$ cat config.mk
export PLATFORM = ihp-sg13g2
export DESIGN_NAME = timer_a_pre_div
export DESIGN_NICKNAME = d
export VERILOG_FILES = /design/src/rtl/timer_a_pkg.sv /design/src/rtl/timer_a_clk_mux.sv /design/src/rtl/timer_a_pre_div.sv
export SDC_FILE = /design/constraint.sdc
export NUM_CORES = 1
export LEC_CHECK = 0
export ABC_AREA = 0
export BUFFER_PORTS_ARGS = -buffer_cell sg13g2_buf_2
export CAP_MARGIN = 20
export CORE_MARGIN = 25
export CORE_UTILIZATION = 30
export CTS_BUF_LIST = sg13g2_buf_8
export DETAILED_ROUTE_END_ITERATION = 8
export PLACE_DENSITY_LB_ADDON = 0.08
export SLEW_MARGIN = 20
export SYNTH_ARGS = -nofsm -noshare
export SYNTH_HDL_FRONTEND = slang
export SYNTH_SLANG_ARGS = --single-unit
export TNS_END_PERCENT = 10
$ cat constraint.sdc
create_clock -name vclk -period 0.8
set_input_delay 0.08 -clock vclk [all_inputs]
set_output_delay 0.08 -clock vclk [all_outputs]
set_load 0.01 [all_outputs]
$ cat src/rtl/timer_a_pkg.sv
// Shared Timer_A encodings for clock source select and both divider stages,
// plus the prescale ratio decode.
package timer_a_pkg;

    localparam logic [1:0] TASSEL__TACLK = 2'd0;
    localparam logic [1:0] TASSEL__ACLK  = 2'd1;
    localparam logic [1:0] TASSEL__SMCLK = 2'd2;
    localparam logic [1:0] TASSEL__INCLK = 2'd3;

    localparam logic [1:0] ID__1 = 2'd0;
    localparam logic [1:0] ID__2 = 2'd1;
    localparam logic [1:0] ID__4 = 2'd2;
    localparam logic [1:0] ID__8 = 2'd3;

    localparam logic [2:0] IDEX__1 = 3'd0;
    localparam logic [2:0] IDEX__2 = 3'd1;
    localparam logic [2:0] IDEX__3 = 3'd2;
    localparam logic [2:0] IDEX__4 = 3'd3;
    localparam logic [2:0] IDEX__5 = 3'd4;
    localparam logic [2:0] IDEX__6 = 3'd5;
    localparam logic [2:0] IDEX__7 = 3'd6;
    localparam logic [2:0] IDEX__8 = 3'd7;

    localparam int DIV_N_W = 7;

    // Total ratio (2^ID)*(IDEX+1); largest case 8*8 = 64 still fits in 7 bits.
    function automatic logic [DIV_N_W-1:0] calcDivN(input logic [1:0] id, input logic [2:0] idex);
        logic [DIV_N_W-1:0] expRatio;
        expRatio = DIV_N_W'({1'b0, idex} + 4'd1);
        return expRatio << id;
    endfunction

endpackage

$ cat src/rtl/timer_a_clk_mux.sv
// Timer_A 4:1 source clock select. Plain combinational mux; software only
// switches TASSEL with the timer stopped and clears afterwards.
module timer_a_clk_mux
    import timer_a_pkg::*;
(
    input  logic       TAxCLK,
    input  logic       ACLK,
    input  logic       SMCLK,
    input  logic       INCLK,
    input  logic [1:0] TASSEL,
    output logic       srcClk
);

    always_comb begin
        srcClk = TAxCLK;
        case (TASSEL)
            TASSEL__TACLK: srcClk = TAxCLK;
            TASSEL__ACLK:  srcClk = ACLK;
            TASSEL__SMCLK: srcClk = SMCLK;
            TASSEL__INCLK: srcClk = INCLK;
            default:       srcClk = TAxCLK;
        endcase
    end

endmodule

$ cat src/rtl/timer_a_pre_div.sv
// Timer_A clock prescaler: selects a source and divides it by (2^ID)*(IDEX+1),
// producing TimerClock for the TAxR counter. TACLR restarts the prescale phase.
module timer_a_pre_div
    import timer_a_pkg::*;
#(
    parameter int CNT_W = 6
) (
    input  logic       TAxCLK,
    input  logic       ACLK,
    input  logic       SMCLK,
    input  logic       INCLK,
    input  logic       reset,
    input  logic       wTACLR,
    input  logic [1:0] TASSEL,
    input  logic [1:0] ID,
    input  logic [2:0] IDEX,
    output logic       TimerClock
);

    logic                srcClk;
    logic                clear;
    logic                divReg;
    logic [CNT_W-1:0]    divCount;
    logic [DIV_N_W-1:0]  divN;
    logic [DIV_N_W-1:0]  countExt;

    timer_a_clk_mux uClkMux (
        .TAxCLK (TAxCLK),
        .ACLK   (ACLK),
        .SMCLK  (SMCLK),
        .INCLK  (INCLK),
        .TASSEL (TASSEL),
        .srcClk (srcClk)
    );

    assign divN     = calcDivN(ID, IDEX);
    assign countExt = DIV_N_W'(divCount);

    // TACLR strobes can be shorter than a source period, so it joins reset as an async clear.
    assign clear = ~reset | wTACLR;

    // The >= wrap test keeps the count bounded when the ratio shrinks mid-count.
    always_ff @(posedge srcClk or posedge clear) begin
        if (clear) begin
            divCount <= '0;
            divReg   <= 1'b0;
        end else begin
            divReg   <= (countExt < (divN >> 1));
            divCount <= (countExt >= (divN - 7'd1)) ? '0 : divCount + 1'b1;
        end
    end

    assign TimerClock = (divN == 7'd1) ? (srcClk & ~clear) : divReg;

endmodule

==> results of run 1 <==
[critical path: stages]
cell and delay, ns:
buf_2 0.06, or2_1 0.12, nor3_2 0.12, mux2_1 0.18, buf_2 0.08
[cell families (layout without fill, tap and decap cells)]
| kind of cell | after synthesis | after routing | share of synthesized area, % |
|---|---|---|---|
| and+or+nand+nor | 71 | 71 | 35.2 |
| AOI/OAI and AO/OA | 34 | 34 | 19.0 |
| buffers and inverters | 20 | 42 | 15.7 |
| xor gates and xnor gates | 7 | 7 | 5.34 |
| DFF | 7 | 7 | 18.0 |
| muxes | 6 | 6 | 6.77 |
[final timing paths]
kind / start / to / cells after the start
max: ID[1] / TimerClock / 5
min: IDEX[0] / TimerClock / 4
[layout by cell type (no fill, tap or decap), types with 2 or more instances in the layout]
master / count
a21o_1: 6
a21oi_1: 5
a221oi_1: 2
a22oi_1: 8
and2_1: 5
and3_1: 2
buf_1: 19
buf_2: 14
dfrbpq_1: 7
inv_1: 9
mux2_1: 5
nand2_1: 9
nand2b_1: 6
nand3_1: 7
nand4_1: 6
nor2_1: 9
nor2b_1: 11
nor3_1: 2
nor3_2: 2
o21ai_1: 12
or2_1: 6
or3_1: 2
xnor2_1: 6
[layer usage]
layer | GRT usage (%) | wire (µm) | vias to the layer above | share of wire (%)
Metal5 | 0 | 0 | - | 0
Metal3 | 4.85 | 1680 | 21 | 43
Metal2 | 7.89 | 2100 | 473 | 54
Metal4 | 0 | 95 | 0 | 2.5
Metal1 | - | - | 558 | -
[power by group through the flow]
stage                     Combinational, mW  Sequential, mW  Clock (mW)
after CTS                             0.289          0.0750           0
after global routing                  0.325          0.0766           0
after global placement                0.286          0.0751           0
after detailed placement              0.287          0.0750           0
after floorplan                       0.246          0.0726           0
[flip-flops by register name (all words and copies together), names as in the netlist]
signal	count
divCount	6
divReg	1
[cell type report]
| cell class | count | area [µm²] |
|---|---|---|
| Fill cell | 425 | 4060 |
| Multi-Input combinational cell | 118 | 1270 |
| Sequential cell | 7 | 343 |
| Timing Repair Buffer | 33 | 265 |
| Inverter | 9 | 49.0 |
[through the flow]
step                      instance area, µm²  setup slack [ns]  power [mW]  util (%)  hold WS, ns
after floorplan                         1900            0.0928       0.318         -        0.404
after global placement                  1920           -0.0209       0.361      32.0        0.472
after detailed placement                1920           -0.0179       0.362      32.0        0.467
after CTS                               1930            0.0542       0.364      32.2        0.451
after global routing                    1930            0.0273       0.402      32.2        0.465
final                                   1930            0.0681       0.363      32.2        0.439
==> results.md, run 1 <==
- Period utilisation layout: about nine tenths
- Initial Util: between 30% and 40%
- Cell internal pwr: roughly 0.20 mW
- Share of cells above drive strength 1: 10.8%
- Top cell type's share of synthesized area: a little under a fifth
- Mapped Avg Cell Area: 13.1 µm²
- RSZ-0062 raised after global routing: no
- Main area contributors after synthesis: dfrbpq_1 18%, buf_8 6.2%, o21ai_1 5.7%, nor2b_1 5.2%, buf_16 4.8%
- PD cells: between 150 and 200 nW/µm²
- Yosys top cell by area: dfrbpq_1
- Global route total overflow: 0
- 1st-iter DRT viols: 74
- Die H: 130 µm
- Yosys cell types: 32
- Status: finished, final reports clean
- Ys Warns: 0
- Final min period: approximately 0.73 ns
- Register pins left without a clock: 7
- Yosys reg bits: 7
- Fmax: roughly 1400 MHz
- HP Class: input port to output port
- GRT Overall Usage: 3.10%
- Synth Instances: 145
- Area Overhead vs Synth: 1.14%
- Relative slew slack: just over 90%
- Largest net degree at the start of global routing: 9
- Nets: approximately 180
- Die width: 130 µm
- Logic power comb: between 0.2 and 0.3 mW
- Vias after detailed routing: around 1100
- Final ANT Viol Nets: 0
- Setup CP Type: input port to output port
- TNS Setup: 0 ns
- Final std cells w/o fill: between 150 and 200
- Initial antenna violation count: 0
- Core area: between 5000 and 6000 µm²
- Biggest consumer: combinational cells
- VDD IR max: slightly above 700 µV
- Most frequent cells after synthesis: 12 x o21ai_1, 11 x nor2b_1, 9 x inv_1, 9 x nand2_1, 9 x nor2_1
- Final setup vio count: 0
- Vias per inst: between 6 and 7
- Post-DP HPWL: 3230 µm
- Endpoints left unconstrained: 7
- Crit path DAT: ~0.65 ns
- CP max FO: 2
- P_seq: around 0.075 mW
- Comb pwr share: 79.3%
- Sw frac: about 46%
- Worst Tran Pin Value: ~0.19 ns
- Placer congestion estimate: between 0.5 and 0.6
- Buffers added on ports: 14
- Most numerous cell in the Yosys netlist: o21ai_1
- Die area: 16800 µm²
- Post_cts resized: 1
- Pins over their fanout limit: 0
- DRC viols: 0
- Sequential element share of the synthesized area: a little under a fifth
- Hold Buf Count CTS: 0
- Post-CTS setup buffers: 0
- Vias in the first global route: roughly 1000
- Placed insts: between 150 and 200
- Critical Path RT: just over 0.7 ns
- First-pass GRT wire length: 6620 µm
- Crit end category: output port
- N_diodes: 0
- Max capacitance violation total: 0
- Num rows: 20
- Final Max Tran Viols: 0
- Total routed wirelength: 3880 µm
- First-pass DRT Iterations: 4
- P_sw: 0.166 mW
- Synth Flop Type: dfrbpq_1
- Critical Path Source Type: input port
- Routed len/inst: 23.2 µm
- Sequential share of power: 20.6%
- Mapped cell area: between 1500 and 2000 µm²
- N_taps: 0
- Fin. Hold Viols: 0
- Leak Pwr: about 260 nW
- I/O pins: 14
- Synth Net Count: ~160
Power figures use the tool's default switching activity.
==> inputs of run 2 (changes only) <==
--- a/config.mk
+++ b/config.mk
@@ -5,7 +5,7 @@
 export SDC_FILE = /design/constraint.sdc
 export NUM_CORES = 1
 export LEC_CHECK = 0
-export ABC_AREA = 0
+export ABC_AREA = 1
 export BUFFER_PORTS_ARGS = -buffer_cell sg13g2_buf_2
 export CAP_MARGIN = 20
 export CORE_MARGIN = 25
==> run 2 against run 1 <==
Compared with the run above: cell count is 12% lower; flip-flop and latch count stayed put; critical path type unchanged; first-iteration DRC count is 23% lower; sequential power is 7.1% lower; worst setup slack worse by 0.0025 ns; synthesized cell count is 19% lower; critical endpoint unchanged; via count is 27% lower; critical path depth is 3 higher; global-route usage is 0.48 points lower; highest routed layer unchanged; sequential share of layout area is 3.5 points higher; utilization is 8.9 points higher.
==> results.md, run 2 <==
- Status: finished, final reports clean
- Nets: 162 (-11%)
- Hold Startpoint: wTACLR
- Fin area: 1610 µm² (-16%)
- Routed len/inst: 17.7 µm (-24%)
- Grt Metal4 use: 0% (unchanged)
- Min Hold Slack: 0.455 ns (+0.0157 ns)
- Sequential element share of the synthesized area: 26.8% (+8.8 points)
- Worst Tran Pin Value: 0.258 ns (+0.0642 ns)
- Final std cells w/o fill: 147 (-12%)
- Vias per inst: 5.20 (-17%)
- Fmax: 1360 MHz (-0.34%)
- I/O pins: 14 (unchanged)
- Pins over their fanout limit: 0 (unchanged)
- TNS Setup: 0 ns (unchanged)
- Critical path's largest stage delay: 0.12 ns (-0.06 ns)
- First-pass GRT wire length: 4440 µm (-33%)
- Synth Flop Type: dfrbpq_1
- Total routed wirelength: 2600 µm (-33%)
- Crit-path cells: buf_16 > nor2_2 > nand2_2 > nor2_2 > nand3_1 > a21oi_1 > a21oi_1 > buf_2
- Share of cells above drive strength 1: 16.3% (+5.5 points)
- Final setup margin: 0.0656 ns (-0.00253 ns)
- Largest register FFs: 6 (unchanged)
- Filler cells: 276 (-35%)
- Main area contributors after synthesis: dfrbpq_1 27%, nand2_1 19%, nand3_1 9.9%, inv_1 6.8%, xnor2_1 6.8%
- Die area: 13300 µm² (-21%)
- Max capacitance violation total: 0 (unchanged)
- Relative slew slack: 89.7% (-2.6 points)
- Slowest stage cell, crit path: nand3_1
- Area Overhead vs Synth: 26.0%
- Die width: 115 µm (-11%)
- Crit path DAT: 0.65 ns (about the same)
- Post-DP HPWL: 2270 µm (-30%)
- VDD IR max: 1570 µV (+120%)
- Vias in the first global route: 815 (-22%)
- Ys Warns: 0 (unchanged)
- Yosys top cell by area: dfrbpq_1
- Final Max Tran Viols: 0 (unchanged)
- Global route total overflow: 0 (unchanged)
- Yosys reg bits: 7 (unchanged)
- Final min period: 0.734 ns (+0.00253 ns)
- Final setup vio count: 0 (unchanged)
- Critical Path Sink: TimerClock
- Num rows: 16 (-20%)
- Register with the highest flop count: divCount
- Fin. Hold Viols: 0 (unchanged)
- Hold Buf Count CTS: 0 (unchanged)
- Comb pwr share: 78.3% (-1.0 points)
- N_taps: 0 (unchanged)
- Most common cell after layout, fill and taps aside: nand2_1
- P_sw: 0.143 mW (-14%)
- Biggest consumer: combinational cells
- GR peak layer: Metal2
- Sw frac: 44.5% (-1.1 points)
- Initial antenna violation count: 0 (unchanged)
- Period utilisation layout: 91.8% (+0.32 points)
- Logic power comb: 0.251 mW (-13%)
- Endpoints left unconstrained: 7 (unchanged)
- Worst Setup SP: ID[0]
- Critical Path Source Type: input port
- Vias after detailed routing: 765 (-27%)
- Initial Util: 32.6% (+0.80 points)
- PD cells: 199 nW/µm² (+5.8%)
- 1st-iter DRT viols: 57 (-23%)
- Sequential share of power: 21.6% (+1.0 points)
- Most frequent cells in the layout: 31 x nand2_1, 16 x inv_1, 14 x nand3_1, 14 x buf_1, 11 x buf_2
- Placer congestion estimate: 0.453 (-10%)
- Buffers added on ports: 14 (unchanged)
- Yosys cell types: 20 (-38%)
- Leak Pwr: 147 nW (-43%)
- Grt Metal2 use: 6.67% (-1.2 points)
- P_seq: 0.0695 mW (-7.1%)
- Setup CP Type: input port to output port
- Placed insts: 144 (-14%)
- Critical Path RT: 0.72 ns (about the same)
- DRC viols: 0 (unchanged)
- Area after DPL: 1490 µm² (-22%)
- Register pins left without a clock: 7 (unchanged)
- Synth Net Count: 131 (-17%)
- N_diodes: 0 (unchanged)
- Most numerous cell in the Yosys netlist: nand2_1
- Largest regs: divCount: 6 flops, divReg: 1 flops
- RSZ-0062 raised after global routing: yes
- Grt Metal3 use: 4.11% (-0.74 points)
- Mapped Avg Cell Area: 10.8 µm² (-18%)
- Mapped cell area: 1280 µm² (-33%)
- HP Class: input port to output port
- First-pass DRT Iterations: 4 (unchanged)
- Cell internal pwr: 0.178 mW (-9.8%)
- Core area: 3920 µm² (-35%)
- Most frequent cells after synthesis: 33 x nand2_1, 16 x inv_1, 14 x nand3_1, 10 x nor2_1
- Synth Instances: 118 (-19%)
- Final ANT Viol Nets: 0 (unchanged)
- CP max FO: 2 (unchanged)
- Largest net degree at the start of global routing: 8 (-1)
- GRT Overall Usage: 2.62% (-0.48 points)
- Crit end category: output port
- Die H: 115 µm (-11%)
- Top cell type's share of synthesized area: 26.8% (+8.8 points)
- Dpl ws: -0.0327 ns (-0.0147 ns)
-- run 2: layer usage --
layer	vias up	routed length [µm]
Metal5	-	0
Metal4	0	5
Metal3	4	1070
Metal2	315	1530
Metal1	446	-
-- run 2: power groups by stage --
| stage | clock, mW | combinational, mW | sequential (mW) |
|---|---|---|---|
| 4_1_cts | 0 | 0.233 | 0.0696 |
| 3_3_place_gp | 0 | 0.227 | 0.0701 |
| 2_1_floorplan | 0 | 0.149 | 0.0684 |
| 3_5_place_dp | 0 | 0.227 | 0.0698 |
| 5_1_grt | 0 | 0.286 | 0.0705 |
-- run 2: how the worst min path moves through the flow --
stage	end	slack, ns	cells past startpoint
after floorplan	TimerClock	0.33	3
after global placement	TimerClock	0.46	5
after detailed placement	TimerClock	0.46	5
after CTS	TimerClock	0.47	5
after global routing	TimerClock	0.49	5
final	TimerClock	0.45	5
-- run 2: what timing repair did --
| action | CTS | global route |
|---|---|---|
| gates resized for setup | 4 | 8 |
| endpoints found under the hold margin | 0 | 0 |
| endpoints found under the setup margin | 1 | 1 |
| setup buffers | 2 | 1 |
| pin swaps | 3 | 6 |
-- run 2: metrics by stage --
step | util [%] | total power, mW
2_1_floorplan | - | 0.217
4_1_cts | 38.8 | 0.302
5_1_grt | 41.1 | 0.357
6_report | 41.1 | 0.321
3_3_place_gp | 38.1 | 0.297
3_5_place_dp | 38.1 | 0.297
-- run 2: kinds of logic after synthesis --
group	after synthesis	share of synthesized area (%)
AND/OR/NAND/NOR	70	44.5
AO/OA/AOI/OAI	17	13.3
buffers and inverters	17	7.39
XOR/XNOR	7	7.96
flip-flops	7	26.8
-- run 2: layout make-up --
class	count	area, µm²	share of cell area (%)
multi-input combinational	94	855	53.1
timing repair buffer	29	318	19.7
inverter	17	94.3	5.86
sequential	7	343	21.3
-- run 2: worst max-delay path: cells and delay by family --
family,cells,cell delay [ns]
buf+inv,2,0.15
compound gates,2,0.13
simple gates,4,0.31
==> inputs of run 3 (changes only) <==
--- a/config.mk
+++ b/config.mk
@@ -6,15 +6,16 @@
 export NUM_CORES = 1
 export LEC_CHECK = 0
 export ABC_AREA = 1
-export BUFFER_PORTS_ARGS = -buffer_cell sg13g2_buf_2
 export CAP_MARGIN = 20
 export CORE_MARGIN = 25
 export CORE_UTILIZATION = 30
 export CTS_BUF_LIST = sg13g2_buf_8
 export DETAILED_ROUTE_END_ITERATION = 8
+export DONT_BUFFER_PORTS = 1
 export PLACE_DENSITY_LB_ADDON = 0.08
 export SLEW_MARGIN = 20
 export SYNTH_ARGS = -nofsm -noshare
 export SYNTH_HDL_FRONTEND = slang
+export SYNTH_HIERARCHICAL = 1
 export SYNTH_SLANG_ARGS = --single-unit
 export TNS_END_PERCENT = 10
==> run 3 against run 2 <==
Compared with the run above: synthesized area grew 3.1%; fmax grew 9.0%; worst setup slack gained 0.060 ns; sequential power grew 11%; utilization shrank 9.2 points; largest cell class unchanged; largest power group unchanged; highest routed layer unchanged.
==> results.md, run 3 <==
- Status: finished, final reports clean
- Mapped Avg Cell Area: 11.0 µm² (+1.4%)
- Most frequent cells in the layout: 33 x nand2_1, 12 x nand3_1, 11 x inv_1
- Critical Path Source Type: input port
- Synth Instances: 120 (+1.7%)
- 1st-iter DRT viols: 31 (-46%)
- Most frequent cells after synthesis: 34 x nand2_1, 12 x inv_1, 12 x nand3_1, 9 x nor2_1, 7 x dfrbpq_1
- GRT Overall Usage: 2.40% (-0.22 points)
- Sequential element share of the synthesized area: 26.0% (-0.81 points)
- Setup CP Type: input port to output port
- Post-DP HPWL: 2070 µm (-8.6%)
- Endpoints left unconstrained: 7 (unchanged)
- Hold worst-path end: TimerClock
- Initial antenna violation count: 0 (unchanged)
- GR peak layer: Metal2
- Area Overhead vs Synth: 2.34%
- Nets: 138 (-15%)
- Filler cells: 312 (+13%)
- Register pins left without a clock: 7 (unchanged)
- Relative slew slack: 90.5% (+0.80 points)
- Biggest consumer: combinational cells
- Critical Path RT: 0.72 ns (about the same)
- Leak Pwr: 179 nW (+22%)
- Vias per inst: 5.78 (+11%)
- Routed len/inst: 19.6 µm (+10%)
- Worst hold path depth: 3 (-2)
- Core area: 4230 µm² (+7.8%)
- Register with the highest flop count: divCount
- Mapped cell area: 1320 µm² (+3.1%)
- DRC viols: 0 (unchanged)
- I/O pins: 14 (unchanged)
- Vias in the first global route: 743 (-8.8%)
- Grt Metal3 use: 3.48% (-0.63 points)
- Pins over their fanout limit: 0 (unchanged)
- RSZ-0062 raised after global routing: yes
- Placed insts: 123 (-15%)
- Grt Metal2 use: 6.46% (-0.22 points)
- Yosys cell types: 19 (-5.0%)
- Largest regs: divCount: 6 flops, divReg: 1 flops
- Max capacitance violation total: 0 (unchanged)
- Final Max Tran Viols: 0 (unchanged)
- Cell internal pwr: 0.151 mW (-15%)
- Crit end category: output port
- CP max FO: 3 (+1)
- N_diodes: 0 (unchanged)
- Yosys top cell by area: dfrbpq_1
- Vias after detailed routing: 711 (-7.1%)
- Sequential cell area: 343 µm² (unchanged)
- Buffers added on ports: 0 (-14)
- Global route total overflow: 0 (unchanged)
- Most numerous cell in the Yosys netlist: nand2_1
- Die width: 116 µm (+0.88%)
- Share of cells above drive strength 1: 11.4% (-4.9 points)
- PD cells: 211 nW/µm² (+6.0%)
- Most common cell after layout, fill and taps aside: nand2_1
- Largest register FFs: 6 (unchanged)
- Final ANT Viol Nets: 0 (unchanged)
- P_sw: 0.134 mW (-6.5%)
- Period utilisation layout: 84.2% (-7.6 points)
- Main area contributors after synthesis: dfrbpq_1 26%, nand2_1 19%, nand3_1 8.3%, xnor2_1 6.6%, inv_1 5.0%
- Synth Flop Type: dfrbpq_1
- Comb pwr share: 73.0% (-5.3 points)
- Sw frac: 46.9% (+2.4 points)
- Final std cells w/o fill: 123 (-16%)
- Initial Util: 31.2% (-1.4 points)
- Final setup vio count: 0 (unchanged)
- Crit path DAT: 0.59 ns (-0.06 ns)
- VDD IR max: 1710 µV (+9.0%)
- Largest net degree at the start of global routing: 8 (unchanged)
- Hold Startpoint: wTACLR
- Logic power comb: 0.208 mW (-17%)
- Yosys reg bits: 7 (unchanged)
- Power, Total: 0.285 mW (-11%)
- Ys Warns: 2 (+2)
- First-pass GRT wire length: 4100 µm (-7.6%)
- Hold Buf Count CTS: 0 (unchanged)
- Synth Net Count: 133 (+1.5%)
- Die H: 116 µm (+0.88%)
- Area occupied by multi-input gates: 905 µm² (+5.9%)
- P_seq: 0.0768 mW (+11%)
- Total routed wirelength: 2410 µm (-7.6%)
- Num rows: 17 (+1)
- Placer congestion estimate: 0.463 (+2.3%)
- Sequential share of power: 26.9% (+5.3 points)
- Grt Metal4 use: 0% (unchanged)
- Worst Tran Pin Value: 0.238 ns (-0.0201 ns)
- Final min period: 0.674 ns (-0.0605 ns)
- HP Class: input port to output port
- Die area: 13500 µm² (+1.8%)
- N_taps: 0 (unchanged)
- Top cell type's share of synthesized area: 26.0% (-0.81 points)
- Fmax: 1480 MHz (+9.0%)
- Fin. Hold Viols: 0 (unchanged)
- First-pass DRT Iterations: 4 (unchanged)
run 3: layout make-up:
class,count,share of cell area [%]
multi-input combinational,100,67.2
sequential,7,25.4
timing repair buffer,3,1.62
inverter,13,5.79
run 3: power by group through the flow:
stage                     registers (mW)  logic [mW]  clock network, mW
after floorplan                   0.0739       0.170                  0
after global placement            0.0770       0.210                  0
after detailed placement          0.0770       0.208                  0
after CTS                         0.0770       0.209                  0
after global routing              0.0792       0.242                  0
run 3: routing by layer:
layer   wire length [µm]  share of wire, %
Metal5                 0                 0
Metal4                52               2.2
Metal3              1010                42
Metal2              1340                56
run 3: stage by stage:
step | TNS (ns) | worst slack (ns) | hold slack (ns) | area, µm² | util [%]
floorplan | 0 | 0.111 | 0.317 | 1320 | -
global placement | 0 | 0.0748 | 0.346 | 1340 | 31.7
detailed placement | 0 | 0.0678 | 0.350 | 1340 | 31.7
CTS | 0 | 0.0626 | 0.350 | 1340 | 31.7
global route | -0.00358 | -0.00358 | 0.379 | 1350 | 31.9
finish | 0 | 0.126 | 0.331 | 1350 | 31.9
run 3: logic make-up after synthesis:
| family | after synthesis | synth area share [%] |
|---|---|---|
| xor+xnor | 7 | 7.71 |
| buf+inv | 13 | 5.79 |
| flops | 7 | 26.0 |
| simple gates | 82 | 52.8 |
| compound gates | 11 | 7.71 |
run 3: worst max-delay path by stage:
stage,start,cells after the start,end
after floorplan,reset,3,TimerClock
after global placement,ID[0],5,TimerClock
after detailed placement,ID[0],5,TimerClock
after CTS,ID[0],5,TimerClock
after global routing,IDEX[2],4,TimerClock
final,IDEX[2],4,TimerClock
run 3: critical path, cell delays in order:
cell	delay, ns
nand3_1	0.10
nand3_1	0.10
nand4_1	0.13
o21ai_1	0.19
run 3: repair_timing:
action / CTS / global route
setup buffers: 0 / 0
endpoints found under the setup margin: 0 / 1
gates resized for setup: 0 / 3
